[config.mk]
export PLATFORM = ihp-sg13g2
export DESIGN_NAME = complex_alu_seq_flat
export DESIGN_NICKNAME = d
export VERILOG_FILES = /design/src/rtl/complex_alu_seq_if.sv /design/src/rtl/complex_alu_seq.sv /design/src/flat_wrapper.sv
export SDC_FILE = /design/constraint.sdc
export NUM_CORES = 1
export LEC_CHECK = 0
export ABC_AREA = 1
export BUFFER_PORTS_ARGS = -buffer_cell sg13g2_buf_2
export CAP_MARGIN = 5
export CELL_PAD_IN_SITES_DETAIL_PLACEMENT = 1
export CELL_PAD_IN_SITES_GLOBAL_PLACEMENT = 1
export CORE_AREA = 18 18 122 125
export DETAILED_ROUTE_END_ITERATION = 12
export DIE_AREA = 0 0 140 143
export PLACE_DENSITY_LB_ADDON = 0.2
export RECOVER_POWER = 100
export SYNTH_ARGS = -nofsm -noshare
export SYNTH_HDL_FRONTEND = slang
export SYNTH_SLANG_ARGS = --single-unit
[constraint.sdc]
create_clock -name clk -period 2.05 [get_ports clk]
set_input_delay 0.41 -clock clk [delete_from_list [all_inputs] [get_ports clk]]
set_output_delay 0.41 -clock clk [all_outputs]
set_load 0.1 [all_outputs]
[src/rtl/complex_alu_seq_if.sv]
// Command, sample-handshake, ALU-control and result-tag bundle for complex_alu_seq.
//   master : command/sample producer (drives cmd_*, in_valid; observes the rest)
//   slave  : the sequencer (consumes cmd_*, in_valid; drives readies, control words, tags, status)
interface complex_alu_seq_if;
  logic        cmd_valid;
  logic        cmd_ready;
  logic [1:0]  cmd_op;
  logic [7:0]  cmd_len;
  logic        in_valid;
  logic        in_ready;
  logic [15:0] alumode;
  logic [19:0] inmode;
  logic [27:0] opmode;
  logic [3:0]  cea2;
  logic [3:0]  ceb2;
  logic [3:0]  usemult;
  logic        out_valid;
  logic        out_last;
  logic        done;
  logic        busy;

  modport master (
    output cmd_valid, cmd_op, cmd_len, in_valid,
    input  cmd_ready, in_ready, alumode, inmode, opmode, cea2, ceb2, usemult,
           out_valid, out_last, done, busy
  );

  modport slave (
    input  cmd_valid, cmd_op, cmd_len, in_valid,
    output cmd_ready, in_ready, alumode, inmode, opmode, cea2, ceb2, usemult,
           out_valid, out_last, done, busy
  );
endinterface

[src/rtl/complex_alu_seq.sv]
// Sequencer driving four identical complex-multiplier ALU lanes.
// Accepts a command (CMUL streams products, CMAC accumulates), issues one
// registered control word per cycle while samples arrive, then drains the
// ALU pipeline and pulses done. A tag pipeline marks which ALU outputs are
// valid/last, ALU_LAT cycles after the word that produced them.
//   clk, rst : clock, synchronous active-high reset
//   alu_if   : command/sample handshakes, lane control words, result tags, status
module complex_alu_seq #(
  parameter int unsigned ALU_LAT = 5
) (
  input  logic              clk,
  input  logic              rst,
  complex_alu_seq_if.slave  alu_if
);

  localparam int unsigned CNT_W  = 9;
  localparam int unsigned DCNT_W = $clog2(ALU_LAT + 1);
  localparam int unsigned OPM_W  = 7;

  localparam logic [OPM_W-1:0] OPM_LOAD = 7'b0000101;
  localparam logic [OPM_W-1:0] OPM_ACC  = 7'b0100101;
  localparam logic [OPM_W-1:0] OPM_HOLD = 7'b0100000;

  typedef enum logic [1:0] {S_IDLE, S_RUN, S_DRAIN} state_t;

  state_t              state_q;
  logic                op_q;      // 0 = CMUL, 1 = CMAC
  logic [CNT_W-1:0]    len_q;
  logic [CNT_W-1:0]    cnt_q;
  logic [DCNT_W-1:0]   dcnt_q;
  logic [OPM_W-1:0]    opm_q;
  logic                ce_q;
  logic                um_q;
  logic [1:0]          tag_q;     // {valid, last} of the word currently presented
  logic                done_q;
  logic [1:0]          tag_sr_q [ALU_LAT];

  logic [CNT_W-1:0]    cnt_d;
  logic                cmd_hs;
  logic                last_smp;

  assign cnt_d    = cnt_q + CNT_W'(1);
  assign cmd_hs   = alu_if.cmd_valid && (state_q == S_IDLE);
  assign last_smp = (cnt_d == len_q);

  // Sequencer FSM with registered control word, tag and done pulse
  always_ff @(posedge clk) begin
    if (rst) begin
      state_q <= S_IDLE;
      op_q    <= 1'b0;
      len_q   <= '0;
      cnt_q   <= '0;
      dcnt_q  <= '0;
      opm_q   <= '0;
      ce_q    <= 1'b0;
      um_q    <= 1'b0;
      tag_q   <= '0;
      done_q  <= 1'b0;
    end else begin
      // Default is the IDLE word with a zero tag
      opm_q  <= '0;
      ce_q   <= 1'b0;
      um_q   <= 1'b0;
      tag_q  <= '0;
      done_q <= 1'b0;
      case (state_q)
        S_IDLE: begin
          if (cmd_hs) begin
            if (alu_if.cmd_op[1]) begin
              done_q <= 1'b1;  // reserved op: consumed, no work
            end else begin
              op_q    <= alu_if.cmd_op[0];
              len_q   <= (alu_if.cmd_len == 8'd0) ? CNT_W'(256) : CNT_W'(alu_if.cmd_len);
              cnt_q   <= '0;
              state_q <= S_RUN;
            end
          end
        end
        S_RUN: begin
          um_q <= 1'b1;
          if (alu_if.in_valid) begin
            cnt_q <= cnt_d;
            ce_q  <= 1'b1;
            // CMAC restarts the accumulator on its first sample only
            opm_q <= (!op_q || (cnt_q == '0)) ? OPM_LOAD : OPM_ACC;
            tag_q <= {(!op_q || last_smp), last_smp};
            if (last_smp) begin
              state_q <= S_DRAIN;
              dcnt_q  <= '0;
            end
          end else begin
            opm_q <= OPM_HOLD;
          end
        end
        S_DRAIN: begin
          if (done_q) begin
            state_q <= S_IDLE;  // leaves with the IDLE word
          end else begin
            opm_q <= OPM_HOLD;
            um_q  <= 1'b1;
            if (dcnt_q == DCNT_W'(ALU_LAT)) begin
              done_q <= 1'b1;
            end else begin
              dcnt_q <= dcnt_q + DCNT_W'(1);
            end
          end
        end
        default: state_q <= S_IDLE;
      endcase
    end
  end

  // Tags travel alongside the ALU pipeline
  always_ff @(posedge clk) begin
    if (rst) begin
      for (int i = 0; i < int'(ALU_LAT); i++) tag_sr_q[i] <= '0;
    end else begin
      tag_sr_q[0] <= tag_q;
      for (int i = 1; i < int'(ALU_LAT); i++) tag_sr_q[i] <= tag_sr_q[i-1];
    end
  end

  assign alu_if.cmd_ready = (state_q == S_IDLE);
  assign alu_if.in_ready  = (state_q == S_RUN);
  assign alu_if.busy      = (state_q != S_IDLE);
  assign alu_if.alumode   = '0;
  assign alu_if.inmode    = '0;
  assign alu_if.opmode    = {4{opm_q}};
  assign alu_if.cea2      = {4{ce_q}};
  assign alu_if.ceb2      = {4{ce_q}};
  assign alu_if.usemult   = {4{um_q}};
  assign alu_if.out_valid = tag_sr_q[ALU_LAT-1][1];
  assign alu_if.out_last  = tag_sr_q[ALU_LAT-1][0];
  assign alu_if.done      = done_q;

endmodule

[src/flat_wrapper.sv]
// flat-port wrapper written by rule: the top's interface ports become plain ports
module complex_alu_seq_flat 
#(
  parameter int unsigned ALU_LAT = 5
)
  (clk, rst, alu_if_cmd_valid, alu_if_cmd_op, alu_if_cmd_len, alu_if_in_valid, alu_if_cmd_ready, alu_if_in_ready, alu_if_alumode, alu_if_inmode, alu_if_opmode, alu_if_cea2, alu_if_ceb2, alu_if_usemult, alu_if_out_valid, alu_if_out_last, alu_if_done, alu_if_busy);
  complex_alu_seq_if alu_if_i ();
  input  logic clk;
  input  logic rst;
  input wire logic [$bits(alu_if_i.cmd_valid)-1:0] alu_if_cmd_valid;
  input wire logic [$bits(alu_if_i.cmd_op)-1:0] alu_if_cmd_op;
  input wire logic [$bits(alu_if_i.cmd_len)-1:0] alu_if_cmd_len;
  input wire logic [$bits(alu_if_i.in_valid)-1:0] alu_if_in_valid;
  output wire logic [$bits(alu_if_i.cmd_ready)-1:0] alu_if_cmd_ready;
  output wire logic [$bits(alu_if_i.in_ready)-1:0] alu_if_in_ready;
  output wire logic [$bits(alu_if_i.alumode)-1:0] alu_if_alumode;
  output wire logic [$bits(alu_if_i.inmode)-1:0] alu_if_inmode;
  output wire logic [$bits(alu_if_i.opmode)-1:0] alu_if_opmode;
  output wire logic [$bits(alu_if_i.cea2)-1:0] alu_if_cea2;
  output wire logic [$bits(alu_if_i.ceb2)-1:0] alu_if_ceb2;
  output wire logic [$bits(alu_if_i.usemult)-1:0] alu_if_usemult;
  output wire logic [$bits(alu_if_i.out_valid)-1:0] alu_if_out_valid;
  output wire logic [$bits(alu_if_i.out_last)-1:0] alu_if_out_last;
  output wire logic [$bits(alu_if_i.done)-1:0] alu_if_done;
  output wire logic [$bits(alu_if_i.busy)-1:0] alu_if_busy;
  assign alu_if_i.cmd_valid = alu_if_cmd_valid;
  assign alu_if_i.cmd_op = alu_if_cmd_op;
  assign alu_if_i.cmd_len = alu_if_cmd_len;
  assign alu_if_i.in_valid = alu_if_in_valid;
  assign alu_if_cmd_ready = alu_if_i.cmd_ready;
  assign alu_if_in_ready = alu_if_i.in_ready;
  assign alu_if_alumode = alu_if_i.alumode;
  assign alu_if_inmode = alu_if_i.inmode;
  assign alu_if_opmode = alu_if_i.opmode;
  assign alu_if_cea2 = alu_if_i.cea2;
  assign alu_if_ceb2 = alu_if_i.ceb2;
  assign alu_if_usemult = alu_if_i.usemult;
  assign alu_if_out_valid = alu_if_i.out_valid;
  assign alu_if_out_last = alu_if_i.out_last;
  assign alu_if_done = alu_if_i.done;
  assign alu_if_busy = alu_if_i.busy;
  complex_alu_seq #(.ALU_LAT(ALU_LAT)) u_core (.clk(clk), .rst(rst), .alu_if(alu_if_i));
endmodule
-- Word level (Yosys, flattened, before mapping)
Memories as Yosys holds them, arrays and structs flattened.
Cells that the tools add are included.
- $add $sub $neg: 2
- equal/unequal tests: 11
- mux-type cells: 36
- bitwise gates (word level): 8
- reduce and logical (&&, ||, !) cells: 16
- operator list (kind ; count):
    9-bit two-way mux ; 4
    2-bit two-way mux ; 10
    9-bit one-hot mux with 2 select lines ; 1
    7-bit one-hot mux with 2 select lines ; 1
    3-bit two-way mux ; 4
    6-bit two-way mux ; 2
    5-bit AND reduction ; 2
    9-bit by 1-bit adder with 9-bit output, second input constant ; 1
    9-bit equality test ; 1
    9-bit logical NOT ; 1
    1-bit two-way mux ; 9
    8-bit logical NOT ; 1
    2-bit inequality test, second input constant ; 4
    7-bit two-way mux ; 1
    2-bit by 1-bit inequality test with 1-bit output, second input constant ; 3
    2-bit one-hot mux with 3 select lines ; 1
    3-bit one-hot mux with 2 select lines ; 1
    2-bit nonzero test ; 3
    1-bit OR ; 5
    1-bit one-hot mux with 2 select lines ; 2
    4-bit AND reduction ; 1
    3-bit by 1-bit adder with 3-bit output, second input constant ; 1
    3-bit equality test, second input constant ; 1
    1-bit NOT ; 3
    9 further kinds ; 10
- flip-flop bits (word level): 36
- memory bits (writable): 10
- input port bits: 14
- output and inout port bits: 82
- memories kept: 1
- memory list (memory ; depth ; width ; rd ports ; clocked after memory_dff ; write ports ; RTL line ; source):
    u_core.tag_sr_q ; 5 ; 2 ; 5 ; 0 ; 5 ; complex_alu_seq.sv:36 ; logic [1:0] tag_sr_q [ALU_LAT];

-- Logic depth before layout (Yosys ltp)
Gate-level depths: netlist of the first run.
- depth in word-level cells: 5
- mapped depth: 16
- depth with buffers taken out: 16

-- Worst setup path after synthesis of the first run
Ideal clock, no wire load.
- kind: reg-to-reg
- start point: reg u_core.state_q[1]
- end point: reg u_core.state_q[0]
- setup time: 0.126 ns
- arrival time: 2.286 ns
- data required time: 1.924 ns
- path slack: -0.362 ns
- stages on the path, launching flop included: 9
- buffers on the path: 0
- clock period less this slack: 2.412 ns
- path through: dfrbpq_1 nor2_1 inv_1 nor3_2 inv_1 a221oi_1 nand2_1 nand2_1 a21oi_1
- word-level cells in the longest chain between the ends: 4
- elaborated cells on any way between the ends: 11
- those cells by class: eq/ne: 7; mux: 1; reduce/logical: 3
- ends and longest elaborated chain (item ; RTL line ; source):
    start, declared ; complex_alu_seq.sv:26 ; state_t state_q;
    start signal, assigned ; complex_alu_seq.sv:49 ; state_q <= S_IDLE;
    start signal, assigned ; complex_alu_seq.sv:75 ; state_q <= S_RUN;
    start signal, assigned ; complex_alu_seq.sv:88 ; state_q <= S_DRAIN;
    2-bit logical NOT (*) ; -- ;
    named net alu_if_cmd_ready ; flat_wrapper.sv:14 ; output wire logic [$bits(alu_if_i.cmd_ready)-1:0] alu_if_cmd_ready;
    1-bit logical AND ; complex_alu_seq.sv:43 ; assign cmd_hs = alu_if.cmd_valid && (state_q == S_IDLE);
    2-bit by 1-bit inequality test with 1-bit output (no source line) ; -- ;
    5-bit AND reduction (no source line) ; -- ;
Mark *: on every way through the listed nets, which the timed path passes. The rest lies on a longest branch.
A chain may end at the register's enable or synchronous reset.

-- Worst setup path after layout of the first run
- start point: reg u_core.cnt_q[0]
- end point: reg u_core.dcnt_q[0]
- word-level cells in the longest chain between the ends: 4
- ends and longest elaborated chain (item ; RTL line ; source):
    start, declared ; complex_alu_seq.sv:29 ; logic [CNT_W-1:0] cnt_q;
    start signal, assigned ; complex_alu_seq.sv:82 ; cnt_q <= cnt_d;
    9-bit by 1-bit adder with 9-bit output ; complex_alu_seq.sv:42 ; assign cnt_d = cnt_q + CNT_W'(1);
    9-bit equality test ; complex_alu_seq.sv:44 ; assign last_smp = (cnt_d == len_q);
    2-bit by 1-bit inequality test with 1-bit output (no source line) ; -- ;
    5-bit AND reduction (no source line) ; -- ;
    end signal, assigned ; complex_alu_seq.sv:104 ; dcnt_q <= dcnt_q + DCNT_W'(1);
    end, declared ; complex_alu_seq.sv:30 ; logic [DCNT_W-1:0] dcnt_q;
No other way between the ends.

==> impl_summary.log, run 1 <==
INFO  metric floorplan.die_area = 0.0200 mm²
INFO  metric die-width = 140 µm
INFO  metric violation_count_after_the_first_detailed_route_iteration = 88
INFO  metric reg2reg_from = u_core.cnt_q[0]
INFO  metric vias_per_cell = 4.53
INFO  metric r2r_cells = 14
INFO  metric clk_latency = 230 ps
INFO  metric placement_rows = 28
INFO  metric finalCritPeriodShare = 0.813
INFO  metric area.growth.synth_to_final = 14.9%
INFO  metric well_tap_count = 0
INFO  metric clock_tree.buffer_depth = 2
INFO  metric synth.ff_latch_count = 41
INFO  metric synth_commonest_cells = sg13g2_buf_1, sg13g2_dfrbpq_1, sg13g2_inv_1
INFO  metric synth_top_flop_cell = sg13g2_dfrbpq_1
INFO  metric power.leakage = 360 nW
INFO  metric netlist-cell-type-count = 26
INFO  metric numCtsBuffers = 9
INFO  metric top_level_ports = 96
INFO  metric finalSetupViolations = 0
INFO  metric number_of_max_fanout_violations_in_the_final_report = 0
INFO  metric hold_path.startpoint = u_core.tag_sr_q[0][1]
INFO  metric worst_clock_skew = 4.59 ps
INFO  metric synthesis.area_per_instance = 13.5 µm²
INFO  metric antenna_cells_inserted = 0
INFO  metric slew_at_the_pin_with_the_worst_max_slew_slack = 434 ps
INFO  metric synth_largest_area_cell = sg13g2_dfrbpq_1
INFO  metric maxCapViolations = 0
INFO  metric synth-warning-count = 2
INFO  metric postCtsSetupBuffers = 0
INFO  metric grt_start_max_net_pins = 9
INFO  metric place_congestion = 0.527
INFO  metric post-synth-top-count-cell = sg13g2_buf_1
INFO  metric dr_pass1_iterations = 4
INFO  metric hold_path_class = reg -> reg
INFO  metric critical_path.endpoint_type = flop
INFO  metric worstPathRequired = 2150 ps
INFO  metric grt_util_all_layers = 0.0555
INFO  metric switching_power = 523 µW
INFO  metric start_util = 0.380
INFO  metric io_buffer_count = 43
INFO  metric irDropWorstVdd = 3570 µV
INFO  metric first_pass_grt_wire_length = 12.3 mm
INFO  metric clock_tree.htree_level_count = 3
INFO  metric maxSlewViolCount = 0
INFO  metric synth_area_leaders = sg13g2_dfrbpq_1, sg13g2_buf_1, sg13g2_nand2_1, sg13g2_inv_1, sg13g2_nor2_1
INFO  metric synthesis.instances = 309
INFO  metric number_of_antenna_violations_at_the_first_check_in_global_routing = 0
INFO  metric timing.final.crit_period = 1670 ps
INFO  metric number_of_global_route_vias_before_repair = 1861
INFO  metric power-per-cell-area = 385 mW/mm²
INFO  metric netlist.area_leader.share = 0.482
INFO  metric grt.overflow.total = 0
INFO  metric vias = 1762
INFO  metric hold_viol_final = 0
INFO  metric totalWireLength = 8.19 mm
INFO  metric worst-r2r-setup-slack = 380 ps
INFO  metric drive_gt1_frac = 0.0694
INFO  metric cell_internal_power = 1.32 mW
INFO  metric die_y = 143 µm
INFO  metric final_nets = 398
INFO  metric power_frac_seq = 0.608
INFO  metric cts-resized-gates = 0
INFO  metric cts_hold_buffers = 0
INFO  metric synth.yosys.seq_area_share = 0.482
INFO  metric clock_power_share = 0.195
INFO  metric route.antenna.remaining_nets = 0
INFO  metric clock_slew_at_the_register_clock_pins_of_the_worst_setup_and_hold_paths = 50 ps
INFO  metric min_path_cells = 1
INFO  metric post_route_utilization = 0.436
INFO  metric hold_slack = 261 ps
INFO  metric unrepaired_setup_endpoints_after_global_routing = no
INFO  metric core_region_area = 0.0110 mm²
INFO  metric fmax = 600 MHz
INFO  metric crit_arrival = 1770 ps
INFO  metric power_switching_share = 0.284
INFO  metric max_slew_margin = 0.827
INFO  metric worst_setup_path_start_kind = flop
INFO  metric tns = 0 ps
INFO  metric outcome = finished clean
INFO  metric min_delay_worst_endpoint = u_core.tag_sr_q[0][3]
INFO  metric cts_tree = done
INFO  metric detail_route.wl_per_cell = 21.0 µm
INFO  metric regToRegEndpoint = u_core.dcnt_q[0]
INFO  metric drc_errors = 0
INFO  metric detailed_place_hpwl = 6.87 mm
INFO  metric cts.sink_count = 41
INFO  metric comb_power_share = 0.196
INFO  metric clk_root_buffer_cell = sg13g2_buf_4
INFO  metric worstSetupPathType = reg -> reg
INFO  metric synthesis.area = 0.00417 mm²
INFO  metric path_max_fanout = 6
==> sequential cells by signal (all words and copies together) (netlist names) <==
name	flops
u_core.cnt_q	9
u_core.opm_q	2
u_core.dcnt_q	3
u_core.state_q	2
u_core.um_q	1
u_core.alu_if.done	1
u_core.op_q	1
u_core.tag_sr_q	10
u_core.tag_q	2
u_core.ce_q	1
u_core.len_q	9
==> worst max-delay path, cell delays in order (launching register included) <==
cell and delay (ps):
sg13g2_dfrbpq_1 260, sg13g2_nand2_1 150, sg13g2_nor3_2 140, sg13g2_nand3_1 160, sg13g2_nor2b_2 110, sg13g2_nand2_2 80
sg13g2_nand2_1 60, sg13g2_nand3_1 80, sg13g2_nand2_1 40, sg13g2_nand3_1 120, sg13g2_nand2_1 90, sg13g2_nand2_2 100
sg13g2_nand2_1 50, sg13g2_nand2_1 50, sg13g2_nor2_1 60
==> worst max path at each step <==
stage,startpoint,end,slack (ps),cells past startpoint
2_1_floorplan,u_core.state_q[0],u_core.dcnt_q[1],290,10
3_3_place_gp,u_core.cnt_q[0],u_core.dcnt_q[1],500,13
3_5_place_dp,u_core.cnt_q[0],u_core.dcnt_q[0],450,13
4_1_cts,u_core.cnt_q[0],u_core.dcnt_q[0],420,13
5_1_grt,u_core.cnt_q[0],u_core.dcnt_q[0],110,14
6_report,u_core.cnt_q[0],u_core.dcnt_q[0],380,14
==> cell type report <==
type,count,area (µm²)
timing repair buffer,52,399
inverter,37,203
multi-input combinational,150,1330
sequential,41,2010
clock inverter,7,38.1
fill,850,6190
tie,93,675
clock buffer,9,131
==> stage by stage <==
| stage | cells | setup slack (ps) | total power, mW | area, µm² |
|---|---|---|---|---|
| 3_3_place_gp | 373 | 496 | 1.50 | 4700 |
| 3_5_place_dp | 373 | 452 | 1.50 | 4700 |
| 6_report | 389 | 384 | 1.84 | 4790 |
| 2_1_floorplan | 400 | 294 | 1.48 | 4830 |
| 4_1_cts | 389 | 424 | 1.86 | 4870 |
| 5_1_grt | 389 | 114 | 1.92 | 4790 |
==> power by group through the flow <==
stage               logic, mW  clock network [mW]  registers [mW]
floorplan               0.338                   0            1.14
global placement        0.362                   0            1.13
detailed placement      0.364                   0            1.14
CTS                     0.365               0.377            1.12
global route            0.382               0.415            1.12
finish                  0.362               0.359            1.12
==> kinds of logic after synthesis <==
| group | synth area share |
|---|---|
| buffers and inverters | 0.190 |
| AND/OR/NAND/NOR | 0.208 |
| AO/OA/AOI/OAI | 0.0953 |
| flip-flops | 0.482 |
| XOR/XNOR | 0.0209 |
| other | 0.00348 |
==> routing by layer <==
metal | vias up | wire length [µm] | track usage
Metal5 | - | 0 | 0
Metal4 | 0 | 83 | 0.000964
Metal2 | 752 | 4690 | 0.144
Metal1 | 996 | - | -
Metal3 | 14 | 3420 | 0.0857
==> layout by cell type, fill, tap and decap left out, types with 12 or more instances in the layout <==
| cell | Yosys | final |
|---|---|---|
| sg13g2_tielo | 1 | 52 |
| sg13g2_inv_1 | 36 | 43 |
| sg13g2_dfrbpq_1 | 41 | 41 |
| sg13g2_tiehi | 1 | 41 |
| sg13g2_buf_1 | 78 | 40 |
| sg13g2_nand2_1 | 34 | 36 |
| sg13g2_nor2_1 | 26 | 27 |
| sg13g2_a21oi_1 | 19 | 19 |
| sg13g2_nand3_1 | 12 | 12 |
| sg13g2_buf_2 | 0 | 12 |
(Power assumes the default switching activity.)
==> run 2: changes to the inputs <==
- CORE_AREA: 18 18 122 125 -> 18 18 130 133
- DIE_AREA: 0 0 140 143 -> 0 0 148 151
- clock period: 2.05 -> 1.5 ns (I/O delays scaled with it)
==> impl_summary.log, run 2 (same netlist as run 1, synthesis figures left out) <==
INFO  metric outcome = finished clean (unchanged)
INFO  metric finalCritPeriodShare = 0.982 (was 0.813)
INFO  metric detailed_place_hpwl = 6.98 mm (was 6.87 mm)
INFO  metric die_y = 151 µm (was 143 µm)
INFO  metric grt_util_all_layers = 0.0528 (was 0.0555)
INFO  metric dr_pass1_iterations = 4 (unchanged)
INFO  metric placement_rows = 30 (was 28)
INFO  metric largest_register_ff_count = 10 (unchanged)
INFO  metric cts.sink_count = 41 (unchanged)
INFO  metric timing.final.crit_period = 1470 ps (was 1670 ps)
INFO  metric final_cell_mix = sg13g2_tielo, sg13g2_inv_1, sg13g2_tiehi (was sg13g2_tielo, sg13g2_inv_1, sg13g2_dfrbpq_1, sg13g2_tiehi, sg13g2_buf_1)
INFO  metric hold_viol_final = 0 (unchanged)
INFO  metric dr_wl_metal3 = 3.53 mm (was 3.42 mm)
INFO  metric metal4_length = 69 µm (was 83 µm)
INFO  metric most_frequent_standard_cell_in_the_layout_excluding_fill_and_tap_cells = sg13g2_tielo (unchanged)
INFO  metric first_pass_grt_wire_length = 13.1 mm (was 12.3 mm)
INFO  metric drive_gt1_frac = 0.200 (was 0.0694)
INFO  metric worstSetupPathType = reg -> reg (unchanged)
INFO  metric unrepaired_setup_endpoints_after_global_routing = yes (was no)
INFO  metric maxSlewViolCount = 0 (unchanged)
INFO  metric clk_root_buffer_cell = sg13g2_buf_4 (unchanged)
INFO  metric fill_cells = 964 (was 850)
INFO  metric drc_errors = 0 (unchanged)
INFO  metric top_level_ports = 96 (unchanged)
INFO  metric tns = 0 ps (unchanged)
INFO  metric violation_count_after_the_first_detailed_route_iteration = 99 (was 88)
INFO  metric fmax = 679 MHz (was 600 MHz)
INFO  metric min_path_cells = 3 (was 1)
INFO  metric floorplan.die_area = 0.0223 mm² (was 0.0200 mm²)
INFO  metric grt_start_max_net_pins = 9 (unchanged)
INFO  metric die-width = 148 µm (was 140 µm)
INFO  metric totalWireLength = 8.61 mm (was 8.19 mm)
INFO  metric area.growth.synth_to_final = 22.8% (was 14.9%)
INFO  metric power.leakage = 445 nW (was 360 nW)
INFO  metric metal2_length = 5.01 mm (was 4.69 mm)
INFO  metric hold_slack = 242 ps (was 261 ps)
INFO  metric start_util = 0.330 (was 0.380)
INFO  metric crit_arrival = 1580 ps (was 1770 ps)
INFO  metric max_slew_margin = 0.829 (was 0.827)
INFO  metric core_region_area = 0.0126 mm² (was 0.0110 mm²)
INFO  metric vias = 1834 (was 1762)
INFO  metric worst_setup_path_start_kind = flop (unchanged)
INFO  metric vias_per_cell = 4.46 (was 4.53)
INFO  metric clock_tree.buffer_depth = 2 (unchanged)
INFO  metric grt.overflow.total = 0 (unchanged)
INFO  metric r2r_cells = 17 (was 14)
INFO  metric final_nets = 420 (was 398)
INFO  metric clock_tree.htree_level_count = 3 (unchanged)
INFO  metric top_regs = u_core.tag_sr_q (10), u_core.cnt_q (9), u_core.len_q (9) (unchanged)
INFO  metric irDropWorstVdd = 5440 µV (was 3570 µV)
INFO  metric hold_path_class = in -> reg (was reg -> reg)
INFO  metric power-per-cell-area = 498 mW/mm² (was 385 mW/mm²)
INFO  metric clk_latency = 230 ps (about the same)
INFO  metric detail_route.wl_per_cell = 20.9 µm (was 21.0 µm)
INFO  metric antenna_cells_inserted = 0 (unchanged)
INFO  metric cts_tree = done (unchanged)
INFO  metric slew_at_the_pin_with_the_worst_max_slew_slack = 428 ps (was 434 ps)
INFO  metric io_buffer_count = 43 (unchanged)
INFO  metric route.antenna.remaining_nets = 0 (unchanged)
INFO  metric maxCapViolations = 0 (unchanged)
INFO  metric place_congestion = 0.524 (was 0.527)
INFO  metric path_max_fanout = 6 (unchanged)
INFO  metric number_of_global_route_vias_before_repair = 1965 (was 1861)
INFO  metric worst_clock_skew = 4.69 ps (was 4.59 ps)
INFO  metric numCtsBuffers = 9 (unchanged)
INFO  metric clock_slew_at_the_register_clock_pins_of_the_worst_setup_and_hold_paths = 40 ps (was 50 ps)
INFO  metric worstPathRequired = 1610 ps (was 2150 ps)
INFO  metric register_bank_with_the_most_flops = u_core.tag_sr_q (unchanged)
INFO  metric finalSetupViolations = 0 (unchanged)
INFO  metric number_of_max_fanout_violations_in_the_final_report = 0 (unchanged)
INFO  metric critical_path.endpoint_type = flop (unchanged)
INFO  metric well_tap_count = 0 (unchanged)
INFO  metric number_of_antenna_violations_at_the_first_check_in_global_routing = 0 (unchanged)
INFO  metric post_route_utilization = 0.405 (was 0.436)
-- run 2: changes by cell type in the layout (fill, tap and decap cells not counted), moves of 3 or more --
cell             previous run  this run
sg13g2_buf_1               40        37
sg13g2_dfrbpq_2             0         5
sg13g2_nand2_2              3        22
sg13g2_dfrbpq_1            41        36
sg13g2_nor2_1              27        23
sg13g2_nor2_2               0         4
sg13g2_nand2_1             36        17
sg13g2_buf_2               12        35
-- run 2: layout make-up --
cell class              count  area, µm²  area share
multi-input cells         150       1420       0.278
clock buffers               9        131      0.0255
tie cells                  93        675       0.132
flip-flops and latches     41       2020       0.394
inverters                  37        209      0.0408
repair buffers             74        624       0.122
clock inverters             7       38.1     0.00745
-- run 2: metrics by stage --
| step | area (µm²) | worst slack [ps] | std cells | power (mW) |
|---|---|---|---|---|
| global route | 5110 | -127 | 411 | 2.65 |
| global placement | 4780 | -27.0 | 382 | 2.05 |
| finish | 5110 | 27.0 | 411 | 2.55 |
| floorplan | 4850 | -76.4 | 400 | 2.02 |
| detailed placement | 4780 | -49.8 | 382 | 2.06 |
| CTS | 5010 | 6.54 | 404 | 2.56 |
-- run 2: layer usage --
metal / track usage / up-vias / share of wire
Metal5: 0 / - / 0
Metal4: 0 / 0 / 0.0080
Metal3: 0.0841 / 16 / 0.41
Metal2: 0.133 / 777 / 0.58
Metal1: - / 1041 / -
-- run 2: what timing repair did --
action | 4_1_cts | 5_1_grt
resized for setup | 2 | 25
hold buffers | 0 | 0
setup endpoints to repair | 4 | 5
pin swaps | 2 | 5
setup buffers | 6 | 8
-- run 2: final timing paths --
check	from	endpoint	slack, ps
worst max-delay path	u_core.cnt_q[0]	u_core.dcnt_q[2]	30
worst min-delay path	alu_if_cmd_len[1]	u_core.len_q[1]	240
worst max register to register	u_core.cnt_q[0]	u_core.dcnt_q[2]	30
worst min register to register	u_core.tag_q[0]	u_core.tag_sr_q[0][0]	260
-- run 2: worst max-delay path, cell delays in order (launching register included) --
cell and delay, ps:
sg13g2_dfrbpq_2 210, sg13g2_buf_2 80, sg13g2_nand3_1 70, sg13g2_buf_1 100, sg13g2_nand2_2 60, sg13g2_nand2_1 50, sg13g2_nand2_2 50, sg13g2_nor2_2 60
sg13g2_nand2_2 60, sg13g2_nor2_2 60, sg13g2_nand2_2 50, sg13g2_nor2_2 50, sg13g2_nand3_1 120, sg13g2_nand2_2 60, sg13g2_nand2_2 120, sg13g2_nand2_2 50
sg13g2_nand2_1 50, sg13g2_nor2_1 50
-- run 2: report_power, final --
part           switching [mW]  total (mW)  internal (mW)
Combinational           0.456       0.518         0.0617
Clock                   0.260       0.495          0.234
Sequential             0.0147        1.53           1.52
